File: src/rtl/cpu_pkg.sv
// rtl/cpu_pkg.sv - shared CPU widths, reset PC and opcode field definitions
package cpu_pkg;

    localparam int          CPU_AW       = 32;
    localparam int          CPU_IW       = 32;
    localparam logic [31:0] CPU_RESET_PC = 32'h0000_0000;
    localparam int          CPU_PC_STEP  = 4;

    localparam int OP_MSB = 2;
    localparam int OP_LSB = 0;

    typedef enum logic [2:0] {
        OP_R = 3'b000,
        OP_I = 3'b001,
        OP_L = 3'b010,
        OP_S = 3'b011,
        OP_B = 3'b100,
        OP_J = 3'b101,
        OP_F = 3'b110
    } opcode_t;

    function automatic opcode_t op_field(input logic [CPU_IW-1:0] instr);
        return opcode_t'(instr[OP_MSB:OP_LSB]);
    endfunction

endpackage

File: src/rtl/fetch_queue.sv
// rtl/fetch_queue.sv - circular buffer of fetched {instr, pc} words with flush
module fetch_queue #(
    parameter int DEPTH = 2,
    parameter int W     = 64,
    localparam int PW   = $clog2(DEPTH),
    localparam int CW   = $clog2(DEPTH + 1)
) (
    input  logic          clk,
    input  logic          rst_n,
    input  logic          push,
    input  logic [W-1:0]  push_data,
    input  logic          pop,
    input  logic          flush,
    output logic [CW-1:0] count,
    output logic          empty,
    output logic [W-1:0]  head
);

    logic [W-1:0]  mem [DEPTH];
    logic [PW-1:0] wptr;
    logic [PW-1:0] rptr;
    logic [W-1:0]  hold;
    logic          full;
    logic          do_pop;

    assign empty  = (count == '0);
    assign full   = (count == CW'(DEPTH));
    assign do_pop = pop && !empty;

    // DEPTH is a power of two, so pointers wrap naturally at PW bits
    always_ff @(posedge clk or negedge rst_n) begin
        if (!rst_n) begin
            wptr  <= '0;
            rptr  <= '0;
            count <= '0;
        end else if (flush) begin
            wptr  <= '0;
            rptr  <= '0;
            count <= '0;
        end else begin
            if (push)
                wptr <= wptr + PW'(1);
            if (do_pop)
                rptr <= rptr + PW'(1);
            count <= count + CW'(push) - CW'(do_pop);
        end
    end

    always_ff @(posedge clk) begin
        if (push && !flush)
            mem[wptr] <= push_data;
    end

    // Keeps the last presented head visible once the queue drains
    always_ff @(posedge clk or negedge rst_n) begin
        if (!rst_n)
            hold <= '0;
        else if (!empty)
            hold <= mem[rptr];
    end

    assign head = empty ? hold : mem[rptr];

    a_no_push_full: assert property (@(posedge clk) disable iff (!rst_n)
        !(push && !flush && full));

endmodule

File: src/rtl/fetch_unit.sv
// rtl/fetch_unit.sv - IF stage: PC, credit-gated imem reads, queued hand-off to ID
module fetch_unit
    import cpu_pkg::*;
#(
    parameter int             AW       = CPU_AW,
    parameter int             IW       = CPU_IW,
    parameter int             DEPTH    = 2,
    parameter logic [AW-1:0]  RESET_PC = CPU_RESET_PC,
    parameter int             PC_STEP  = CPU_PC_STEP
) (
    input  logic          clk,
    input  logic          rst_n,
    output logic          imem_req,
    output logic [AW-1:0] imem_addr,
    input  logic [IW-1:0] imem_rdata,
    input  logic          redirect,
    input  logic [AW-1:0] redirect_pc,
    output logic          id_valid,
    input  logic          id_ready,
    output logic [IW-1:0] id_instr,
    output logic [AW-1:0] id_pc
);

    localparam int CW = $clog2(DEPTH + 1);

    logic [AW-1:0]    pc_q;
    logic             inflight_q;
    logic [AW-1:0]    inflight_pc_q;
    logic [CW-1:0]    count;
    logic             empty;
    logic             pop;
    logic             push;
    logic [CW:0]      occ;
    logic [IW+AW-1:0] head;

    assign id_valid = !empty;
    assign pop      = id_valid && id_ready;
    assign push     = inflight_q && !redirect;

    // Slots that will be claimed after this edge; pop implies count >= 1
    assign occ      = {1'b0, count} + (CW+1)'(inflight_q) - (CW+1)'(pop);
    assign imem_req = rst_n && !redirect && (occ < (CW+1)'(DEPTH));
    assign imem_addr = pc_q;

    always_ff @(posedge clk or negedge rst_n) begin
        if (!rst_n) begin
            pc_q          <= RESET_PC;
            inflight_q    <= 1'b0;
            inflight_pc_q <= '0;
        end else if (redirect) begin
            pc_q       <= redirect_pc;
            inflight_q <= 1'b0;
        end else begin
            inflight_q <= imem_req;
            if (imem_req) begin
                inflight_pc_q <= pc_q;
                pc_q          <= pc_q + AW'(PC_STEP);
            end
        end
    end

    fetch_queue #(
        .DEPTH (DEPTH),
        .W     (IW + AW)
    ) u_queue (
        .clk       (clk),
        .rst_n     (rst_n),
        .push      (push),
        .push_data ({imem_rdata, inflight_pc_q}),
        .pop       (pop),
        .flush     (redirect),
        .count     (count),
        .empty     (empty),
        .head      (head)
    );

    assign id_instr = head[IW+AW-1:AW];
    assign id_pc    = head[AW-1:0];

endmodule

File: config.mk
export PLATFORM = asap7
export DESIGN_NAME = fetch_unit
export DESIGN_NICKNAME = d
export VERILOG_FILES = /design/src/rtl/cpu_pkg.sv /design/src/rtl/fetch_queue.sv /design/src/rtl/fetch_unit.sv
export SDC_FILE = /design/constraint.sdc
export NUM_CORES = 1
export LEC_CHECK = 0
export ABC_AREA = 1
export BUFFER_PORTS_ARGS = -buffer_cell BUFx2_ASAP7_75t_R
export CAP_MARGIN = 40
export CORE_AREA = 1 1 19.1 19.3
export CORNER = BC
export DETAILED_ROUTE_END_ITERATION = 6
export DIE_AREA = 0 0 20.1 20.3
export PLACE_DENSITY = 0.77
export SETUP_SLACK_MARGIN = 10.0
export SLEW_MARGIN = 20
export SYNTH_ARGS = -nofsm -noshare
export SYNTH_HDL_FRONTEND = slang
export SYNTH_SLANG_ARGS = --single-unit
File: constraint.sdc
# times in ps, capacitances in fF
create_clock -name clk -period 300 [get_ports clk]
set_input_delay 30 -clock clk [delete_from_list [all_inputs] [get_ports clk]]
set_output_delay 30 -clock clk [all_outputs]
set_load 2 [all_outputs]
After elaboration in Yosys (flattened, before gate mapping)
Memory sizes are Yosys's and may differ from the RTL's.
Index checks and enable logic that the tools add are counted.
Word-level totals
  register bits after elaboration: 133
  bits in writable memories: 128
  bits of input ports: 68
  output and inout port bits: 98
  logic and storage cells: 41
  memories kept: 1
Operators by class
  $add $sub $neg: 7
  $lt $le $gt $ge: 1
  multiplexer cells: 11
  bitwise logic cells: 1
  reductions and logical operators: 13
Memories
  u_queue.mem: depth 2, width 64, read ports 1, clocked after memory_dff 0, wr ports 1, line fetch_queue.sv:19  | logic [W-1:0] mem [DEPTH];
Operators by type and width (count)
  $mux W32: 2
  $mux W64: 1
  $add A32 B3 Y32 const B: 1
  $mux W1: 7
  $logic_and A1 B1 Y1: 6
  $reduce_bool A2 Y1: 3
  $add A2 B1 Y3: 1
  $lt A3 B2 Y1 const B: 1
  $sub A3 B1 Y3: 1
  $add A1 B1 Y1 const B: 2
  $add A2 B1 Y2: 1
  $logic_not A1 Y1: 2
  $logic_not A2 Y1: 1
  $mux W2: 1
  $reduce_and A2 Y1: 1
  $sub A2 B1 Y2: 1
  $not A1 Y1: 1

Depth between registers and ports, before layout
Gate-level depths: netlist (run 1).
  depth after elaboration: 8
  depth in mapped cells: 9
  depth with buffers taken out: 8

Hierarchy
Synthesis (run 1) repeated with hierarchy kept, for this count alone.
Second synthesis, totals
  cells, all modules: 1269
  area, all modules: 181.769 µm²
Modules (own cells, without submodules)
  fetch_queue: instances 1, cells an instance 803, area an instance 121.335 µm², sequential area each 63.102 µm²
  fetch_unit: instances 1, cells an instance 466, area an instance 60.434 µm², sequential area each 24.640 µm²

Worst setup path after synthesis (run 1)
OpenSTA, ideal clock, no wires.
  kind: register to register
  start: reg pc_q[3] (netlist: imem_addr[3])
  end: reg pc_q[27] (netlist: imem_addr[27])
  library setup time: 14.9 ps
  arrival time: 188.1 ps
  data required time: 285.1 ps
  path slack: 96.9 ps
  stages on the path, launching flop included: 9
  path buffers: 0
  clock period less this slack: 203.1 ps
  path through: DFFASRHQNx1 NOR2x1 NAND2x1 NOR2x2 NAND2x1 INVx1 NAND2x1 NAND3x1 NAND2x2
Between the ends
  cells in the longest elaborated chain, start to end: 3
RTL lines
  start: declaration: line fetch_unit.sv:26  | logic [AW-1:0] pc_q;
  start signal: assignment: line fetch_unit.sv:51  | pc_q <= redirect_pc;
  start signal: assignment: line fetch_unit.sv:57  | pc_q <= pc_q + AW'(PC_STEP);
  $add A32 B3 Y32: line fetch_unit.sv:57
  $mux W32: line fetch_unit.sv:55  | if (imem_req) begin
  $mux W32: line fetch_unit.sv:50  | end else if (redirect) begin
No other way between the ends. The select of a mux whose other input is x is not followed.
A chain may end at the register's enable or synchronous reset.

Worst setup path after layout (run 1)
  start: reg u_queue.rptr
  end: out id_instr[28]
Between the ends
  cells in the longest elaborated chain, start to end: 2
RTL lines
  start: declaration: line fetch_queue.sv:21  | logic [PW-1:0] rptr;
  start signal: assignment: line fetch_queue.sv:44  | rptr <= rptr + PW'(1);
  $mem_v2 Z2 W64
  $mux W64: line fetch_queue.sv:62  | assign head = empty ? hold : mem[rptr];
  end: declaration: line fetch_unit.sv:20  | output logic [IW-1:0] id_instr,
No other way between the ends.

==> results of run 1 <==
[cell families (layout without fill, tap and decap cells)]
logic type	count (synthesis)	count (layout)	share of synthesized area
XOR/XNOR	12	12	0.0108
AO/OA/AOI/OAI	381	381	0.215
other	1	133	0.000247
flip-flops	261	261	0.494
AND/OR/NAND/NOR	390	390	0.201
buffers and inverters	261	652	0.0781
[cell type report]
cell class	instances	area, sq um
Tap cell	134	3.91
Timing Repair Buffer	411	31.2
Clock inverter	1	0.0729
Clock buffer	54	7.93
Inverter	186	8.24
Sequential cell	261	87.7
Tie cell	133	5.82
Fill cell	1596	105
Multi-Input combinational cell	783	76.2
[power by group through the flow]
stage / registers (mW) / logic [mW] / clock network [mW]
final: 1.92 / 1.20 / 1.11
after global placement: 1.95 / 1.08 / 0
after global routing: 1.94 / 1.26 / 1.16
after detailed placement: 1.95 / 1.09 / 0
after CTS: 1.92 / 1.19 / 1.12
after floorplan: 1.93 / 0.837 / 0
[registers in the layout, indices dropped and copies added (netlist names)]
| name | count |
|---|---|
| u_queue.count | 2 |
| inflight_pc_q | 32 |
| u_queue.wptr | 1 |
| u_queue.mem | 128 |
| u_queue.rptr | 1 |
| u_queue.hold | 64 |
| inflight_q | 1 |
| imem_addr | 32 |
[worst paths after layout]
| kind | slack (ps) | depth (start not counted) | from | endpoint |
|---|---|---|---|---|
| worst max-delay path | -20 | 4 | u_queue.rptr | id_instr[28] |
| worst min-delay path | 3 | 6 | redirect_pc[11] | imem_addr[11] |
| worst max register to register | 56 | 8 | u_queue.count[0] | imem_addr[9] |
| worst min register to register | 38 | 1 | u_queue.hold[39] | u_queue.hold[39] |
| max in group asynchronous | 188 | 5 | rst_n | u_queue.hold[32] |
| min in group asynchronous | 11 | 4 | rst_n | imem_addr[14] |
[critical path: cells and delay by family (launching register included)]
family                 cells  cell delay, ps
buffers and inverters      2              52
flip-flops                 1              44
AND/OR/NAND/NOR            1              42
AO/OA/AOI/OAI              1              15
[repair_timing]
item	in CTS	in global routing
hold buffers	215	8
hold endpoints to repair	139	8
pin swaps	0	1
gates cloned	0	1
setup buffers	0	0
resized for setup	3	10
endpoints found under the setup margin	61	62
[layout by cell type, fill, tap and decap left out]
cell / n
NAND3x1: 17
BUFx12: 2
DFFHQNx1: 128
AOI21x1: 31
BUFx4: 3
AND3x1: 36
NOR2x2: 1
INVx2: 3
AND4x1: 1
TIEHIx1: 133
BUFx2: 398
NOR3x2: 1
BUFx8: 34
NAND2x1: 149
NOR3x1: 1
BUFx4f: 5
DFFASRHQNx1: 133
AO21x1: 198
OAI21x1: 20
INVx3: 1
OA21x2: 98
AND2x2: 33
OR2x2: 1
NAND2x2: 4
BUFx10: 2
AND2x4: 1
XOR2x2: 12
INVx1: 182
BUFx16f: 1
INVx5: 1
NOR2x1: 145
BUFx6f: 5
BUFx3: 15
AOI22x1: 34
[routing by layer]
layer | GRT usage | wire [um] | vias up
M6 | 0 | 0 | 0
M2 | 0.259 | 1410 | 6988
M5 | 0.0182 | 85 | 0
M4 | 0.0280 | 421 | 117
M1 | - | - | 5015
M3 | 0.224 | 1800 | 770
M7 | 0 | 0 | -
==> impl_metrics.yaml, run 1 <==
run_status:
  status: "finished with violations"
  violations: "negative setup slack"
yosys:
  ys_seq_area_frac: 0.494
  yosysMostFrequentCell: "AO21x1"
  ys.flop_type: "DFFASRHQNx1"
  synth_cell_types: 25
  synth_cells: 1306
  synth_top_area_frac: 0.284
  synth_top_area_cell: "DFFASRHQNx1"
  synthTopCellsByArea: "DFFASRHQNx1 (28%), DFFHQNx1 (21%), AO21x1 (9.8%)"
  async_reset_ff_frac: 0.510
  yosys_warnings: 1
  syn-cell-area_sq_um: 177
  ys_top_cells_by_count: "AO21x1 (198), INVx1 (184), NAND2x1 (152)"
  synth.avg_cell_area_sq_um: 0.136
  ys_seq_elements: 261
clock_network:
  clkSinkCount: 261
  cts_buffers: 30
  cts.clk_slew.worst_paths_ps: 12
  clk_latency_ps: 75
  cts_buffer_depth: 3
  root_buffer: "BUFx4"
  htreeDepth: 1
  cts_tree: "built"
critical_path:
  cp.arrival_ps: 290
  cp_max_fo: 96
  cp_slowest_cell: "DFFASRHQNx1"
  critical_path_class: "reg2out"
  end_kind: "output pin"
  crit_chain: "BUFx8, NAND2x1, AOI22x1, BUFx2"
  max_stage_delay_ps: 44
  worstPathRequired_ps: 270
  worstSetupStartpointType: "flip-flop"
cells_and_area:
  nNetsFinal: 1874
  fin_area_sq_um: 221
  area_growth_pct: 24.6
  fin_util: 0.677
  instances_no_fill: 1963
  drive_above_1_share: 0.340
  n_antenna_cell: 0
sta:
  fin_setup_tns_ps: -360
  min_period_over_period: 1.07
  hold_viol_final: 0
  max_slew_margin: 0.351
  fin_crit_ps: 320
  whs_ps: 2.55
  max_freq_mhz: 3130
  layout_setup_ws_ps: -19.7
  setup_violations: 41
  skew_ps: 5.84
  rsz0062_at_grt: "yes"
  worstMarginPinSlew_ps: 208
  slew_violations: 0
global_routing:
  grt_pass1_vias: 12000
  grt_max_degree: 97
  grt_pass1_wl_mm: 5.92
  grt_use_total: 0.109
  overflow: 0
power:
  powerDensity_nw_per_um2: 19200
  power_switching_mw: 1.24
  seq_power_share: 0.454
  p_int_mw: 3.00
  p_sw_frac: 0.293
  p_comb_frac: 0.284
  clkPwrFrac: 0.262
  power_mw: 4.24
  irDropWorstVdd_mv: 4.72
  p_leak_nw: 116
route:
  wl_per_cell_um: 1.89
  drt_wl_total_mm: 3.72
  drtPass1Iterations: 4
  viasPerCell: 6.57
  ant_nets: 0
  drcViolationCount: 0
  drt_iter0_markers: 257
  via_count: 12900
place:
  hpwlAfterDp_mm: 2.35
  io_buffers: 165
  dp.cells: 1684
  preCtsSetupSlack_ps: 71.9
  gp_congestion: 0.544
  place_area_sq_um: 196
die:
  die_y_um: 20.3
  pin_count: 166
  core-area_sq_um: 326
  rows: 67
  die_area_sq_um: 408
  chipWidth_um: 20.1
  start_util: 0.544
job:
  cap_violations: 0
worst_hold_path:
  holdCritPathClass: "in2reg"
Power figures use the tool's default switching activity.
==> run 2: changes to the inputs <==
Settings changed: CTS_BUF_LIST set to BUFx8_ASAP7_75t_R.
==> impl_metrics.yaml, run 2 (synthesis gave the netlist of run 1 again) <==
cells_and_area:
  final_common_cell: "BUFx2"
  largest_reg_flops: 128
  fin_area_sq_um: 214
  top_register: "u_queue.mem"
  area_growth_pct: 20.5
  reg_top3: "u_queue.mem (128), u_queue.hold (64)"
  layout_common_cells: "BUFx2 (301), AO21x1 (198), INVx1 (193)"
  n_antenna_cell: 0
  drive_above_1_share: 0.299
  nNetsFinal: 1787
die:
  pin_count: 166
  rows: 67
  die_y_um: 20.3
  chipWidth_um: 20.1
  start_util: 0.544
  die_area_sq_um: 408
  core-area_sq_um: 326
worst_hold_path:
  holdCritPathClass: "in2reg"
route:
  dr_wl_m4_um: 391
  via_count: 12500
  ant_nets: 0
  viasPerCell: 6.68
  drcViolationCount: 0
  drt_wl_total_mm: 3.58
  wl_per_cell_um: 1.91
  drt-m2-wl_mm: 1.39
  m3_length_mm: 1.71
  drt_iter0_markers: 283
  drtPass1Iterations: 3
  top_layer_used: "M5"
place:
  io_buffers: 165
  gp_congestion: 0.544
  place_area_sq_um: 196
  hpwlAfterDp_mm: 2.35
global_routing:
  grt_pass1_vias: 11700
  overflow: 0
  grt_use_total: 0.106
  grt_pass1_wl_mm: 5.75
  grt_max_degree: 97
clock_network:
  clkSinkCount: 261
  cts_buffers: 30
  htreeDepth: 1
  clk_latency_ps: 65
  cts_tree: "built"
  cts_setup_buffers: 0
  cts.clk_slew.worst_paths_ps: 12
  cts_buffer_depth: 3
  root_buffer: "BUFx8"
power:
  powerDensity_nw_per_um2: 19300
  irDropWorstVdd_mv: 4.95
  p_leak_nw: 110
critical_path:
  worstPathRequired_ps: 270
  critical_path_class: "reg2out"
  cp_max_fo: 64
  cp.arrival_ps: 254
  reg2reg_setup_slack_ps: 67
  worstSetupStartpointType: "flip-flop"
  end_kind: "output pin"
sta:
  max_freq_mhz: 3530
  setup_violations: 0
  slew_violations: 0
  hold_viol_final: 0
  fin_setup_tns_ps: 0
  fin_crit_ps: 284
  skew_ps: 4.18
  min_period_over_period: 0.945
  rsz0062_at_grt: "no"
  max_slew_margin: 0.548
  worstMarginPinSlew_ps: 145
job:
  cap_violations: 0
run_status:
  status: "completed"
run 2: changes by cell type in the layout (fill, tap and decap cells not counted), sizes merged:
cell / before / now
INV: 187 / 202
BUF: 465 / 363
run 2: worst paths after layout:
path | start | end | depth (start not counted)
max in group asynchronous | rst_n | u_queue.hold[32] | 4
worst max register to register | u_queue.count[0] | imem_addr[30] | 7
worst min-delay path | imem_rdata[15] | u_queue.mem[0][47] | 4
min in group asynchronous | rst_n | imem_addr[14] | 3
worst min register to register | u_queue.hold[39] | u_queue.hold[39] | 1
worst max-delay path | u_queue.count[0] | id_pc[29] | 6
run 2: timing repair:
action | CTS | global route
hold buffers | 136 | 1
endpoints found under the setup margin | 3 | 27
hold endpoints to repair | 104 | 1
resized for setup | 1 | 2
cloned | 0 | 0
run 2: cell type report:
cell class,count,area [sq um]
flip-flops and latches,261,87.7
clock buffers,39,6.82
multi-input cells,783,76.0
tie cells,133,5.82
repair buffers,324,24.5
clock inverters,16,0.787
inverters,186,8.21
well taps,134,3.91
fillers,1663,113
run 2: per-layer routing:
metal  track usage  vias to the layer above
M2           0.255                     6802
M6               0                        0
M5          0.0186                        0
M4          0.0285                      112
M7               0                        -
M3           0.214                      774
M1               -                     4841
run 2: worst max-delay path, stage by stage, from the launching register on:
cell and delay (ps):
DFFASRHQNx1 48, AND2x2 24, BUFx10 29, AO21x1 25
AO21x1 16, OA21x2 15, BUFx2 16
run 2: where the power goes:
group          switching (mW)  internal [mW]
logic                   0.582          0.550
clock network           0.463          0.596
registers               0.181           1.74
run 2: stage by stage:
step / hold WS [ps] / util / std cells / total power [mW] / worst slack [ps]
finish: 2.48 / 0.655 / 1876 / 4.12 / 16.5
global route: 0.195 / 0.655 / 1876 / 4.24 / 10.1
CTS: 0.107 / 0.655 / 1875 / 4.13 / 10.1
detailed placement: 37.6 / 0.601 / 1684 / 3.04 / 71.9
global placement: 37.6 / 0.601 / 1684 / 3.03 / 74.4
floorplan: 13.1 / - / 1438 / 2.77 / 96.9
==> run 3: changes to the inputs <==
Settings changed: ABC_AREA 1 to not set, CORE_AREA 1 1 19.1 19.3 to 1 1 18.6 18.8, DIE_AREA 0 0 20.1 20.3 to 0 0 19.6 19.8.
==> impl_metrics.yaml, run 3 <==
run_status:
  status: "completed"
yosys:
  synth.avg_cell_area_sq_um: 0.142
  yosys_warnings: 1
  ys.flop_type: "DFFASRHQNx1"
  synth_cell_types: 37
  synth_top_area_cell: "DFFASRHQNx1"
  ys_seq_area_frac: 0.523
  synthTopCellsByArea: "DFFASRHQNx1 (30%), DFFHQNx1 (22%), AO21x1 (8.0%)"
  ys_seq_elements: 261
  synth_cells: 1184
  ys_top_cells_by_count: "INVx1 (172), AO21x1 (153), DFFASRHQNx1 (133)"
  synth_top_area_frac: 0.301
  syn-cell-area_sq_um: 168
  async_reset_ff_frac: 0.510
  yosysMostFrequentCell: "INVx1"
clock_network:
  root_buffer: "BUFx8"
  clkSinkCount: 261
  clk_latency_ps: 63
  htreeDepth: 1
  cts.clk_slew.worst_paths_ps: 12
  cts_tree: "built"
  cts_buffer_depth: 3
  cts_buffers: 30
sta:
  layout_setup_ws_ps: 17.0
  worstMarginPinSlew_ps: 117
  fin_setup_tns_ps: 0
  min_period_over_period: 0.943
  skew_ps: 4.03
  rsz0062_at_grt: "no"
  max_freq_mhz: 3530
  slew_violations: 0
  fin_crit_ps: 283
  setup_violations: 0
  hold_viol_final: 0
  max_slew_margin: 0.634
cells_and_area:
  area_growth_pct: 20.9
  n_antenna_cell: 0
  seqCellArea_sq_um: 87.7
  n_fill_cell: 1517
  reg_top3: "u_queue.mem (128), u_queue.hold (64)"
  top_register: "u_queue.mem"
  layout_common_cells: "BUFx2 (287), INVx1 (188), AO21x1 (153)"
  multi_input_area_sq_um: 66.8
  drive_above_1_share: 0.361
  final_common_cell: "BUFx2"
  nNetsFinal: 1653
  largest_reg_flops: 128
global_routing:
  overflow: 0
  grt_max_degree: 105
  grt_use_total: 0.104
  grt_pass1_vias: 10900
  grt_pass1_wl_mm: 5.37
place:
  gp_congestion: 0.550
  io_buffers: 165
  hpwlAfterDp_mm: 2.21
  preCtsSetupSlack_ps: 72.2
critical_path:
  end_kind: "output pin"
  cp_max_fo: 45
  cp.arrival_ps: 253
  worstSetupStartpointType: "flip-flop"
  critical_path_class: "reg2out"
  worstPathRequired_ps: 270
power:
  powerDensity_nw_per_um2: 20100
  irDropWorstVdd_mv: 5.24
  p_leak_nw: 106
die:
  pin_count: 166
  die_y_um: 19.8
  rows: 65
  core-area_sq_um: 308
  start_util: 0.545
  chipWidth_um: 19.6
  die_area_sq_um: 388
route:
  drcViolationCount: 0
  wl_per_cell_um: 1.94
  ant_nets: 0
  drt_iter0_markers: 295
  drtPass1Iterations: 4
  drt_wl_total_mm: 3.37
  viasPerCell: 6.86
  via_count: 11900
job:
  cap_violations: 0
worst_hold_path:
  holdCritPathClass: "in2reg"
run 3: cell types whose count changed after synthesis, moves of 20 or more:
| cell | before | now |
|---|---|---|
| AOI22x1 | 34 | 0 |
| AO21x1 | 198 | 153 |
| OA21x2 | 98 | 61 |
| NAND2x1 | 152 | 122 |
| OA211x2 | 0 | 64 |
| AND2x2 | 34 | 77 |
| NOR2x1 | 145 | 43 |
| AND3x1 | 36 | 16 |
run 3: area by class of cell:
type                       instances  area share
clock buffer                      34      0.0293
tie                              133      0.0287
sequential                       261       0.433
tap                              130      0.0187
timing repair buffer             311       0.119
inverter                         173      0.0374
multi-input combinational        675       0.329
clock inverter                    22     0.00525
run 3: final timing paths:
check	start	end	slack [ps]	depth (start not counted)
hold / removal	redirect_pc[15]	imem_addr[15]	3	4
max in group asynchronous	rst_n	u_queue.hold[49]	227	5
setup / recovery	u_queue.count[1]	id_instr[0]	17	6
hold reg to reg	u_queue.mem[0][18]	u_queue.mem[0][18]	37	1
min in group asynchronous	rst_n	inflight_pc_q[17]	7	4
setup reg to reg	inflight_q	imem_addr[12]	53	7
run 3: report_power, final:
| part | leakage (nW) | switching (mW) | internal [mW] |
|---|---|---|---|
| clock network | 5.65 | 0.463 | 0.527 |
| registers | 34.9 | 0.199 | 1.78 |
| logic | 65.9 | 0.526 | 0.579 |
run 3: metrics by stage:
step / std cells / hold slack, ps / instance area [sq um] / util / power (mW)
after floorplan: 1316 / 13.1 / 174 / - / 2.81
after global placement: 1556 / 34.4 / 186 / 0.604 / 3.06
after detailed placement: 1557 / 34.3 / 186 / 0.605 / 3.07
after CTS: 1735 / 0.0242 / 202 / 0.656 / 4.08
after global routing: 1739 / 0.318 / 203 / 0.658 / 4.20
final: 1739 / 3.30 / 203 / 0.658 / 4.07
run 3: critical path, cell delays in order (launching register included):
cell         delay [ps]
DFFASRHQNx1          48
AND2x2               20
INVx1                 8
BUFx5                27
OA211x2              40
AO21x1               19
BUFx2                17
run 3: routing by layer:
layer,routed length [um],GRT usage
M2,1290,0.254
M3,1590,0.211
M4,398,0.0272
M5,88,0.0183
M6,0,0
M7,0,0
run 3: cell families (layout without fill, tap and decap cells):
logic type / count (synthesis) / after routing / synth area share
AO/OA/AOI/OAI: 361 / 361 / 0.225
AND/OR/NAND/NOR: 309 / 309 / 0.168
flip-flops: 261 / 261 / 0.523
buffers and inverters: 247 / 540 / 0.0788
XOR/XNOR: 5 / 5 / 0.00478
other: 1 / 133 / 0.000261
run 3: what timing repair did:
action,4_1_cts,5_1_grt
gates cloned,0,0
endpoints found under the setup margin,45,45
hold buffers,122,1
endpoints found under the hold margin,107,1
setup buffers,0,2
resized for setup,2,1
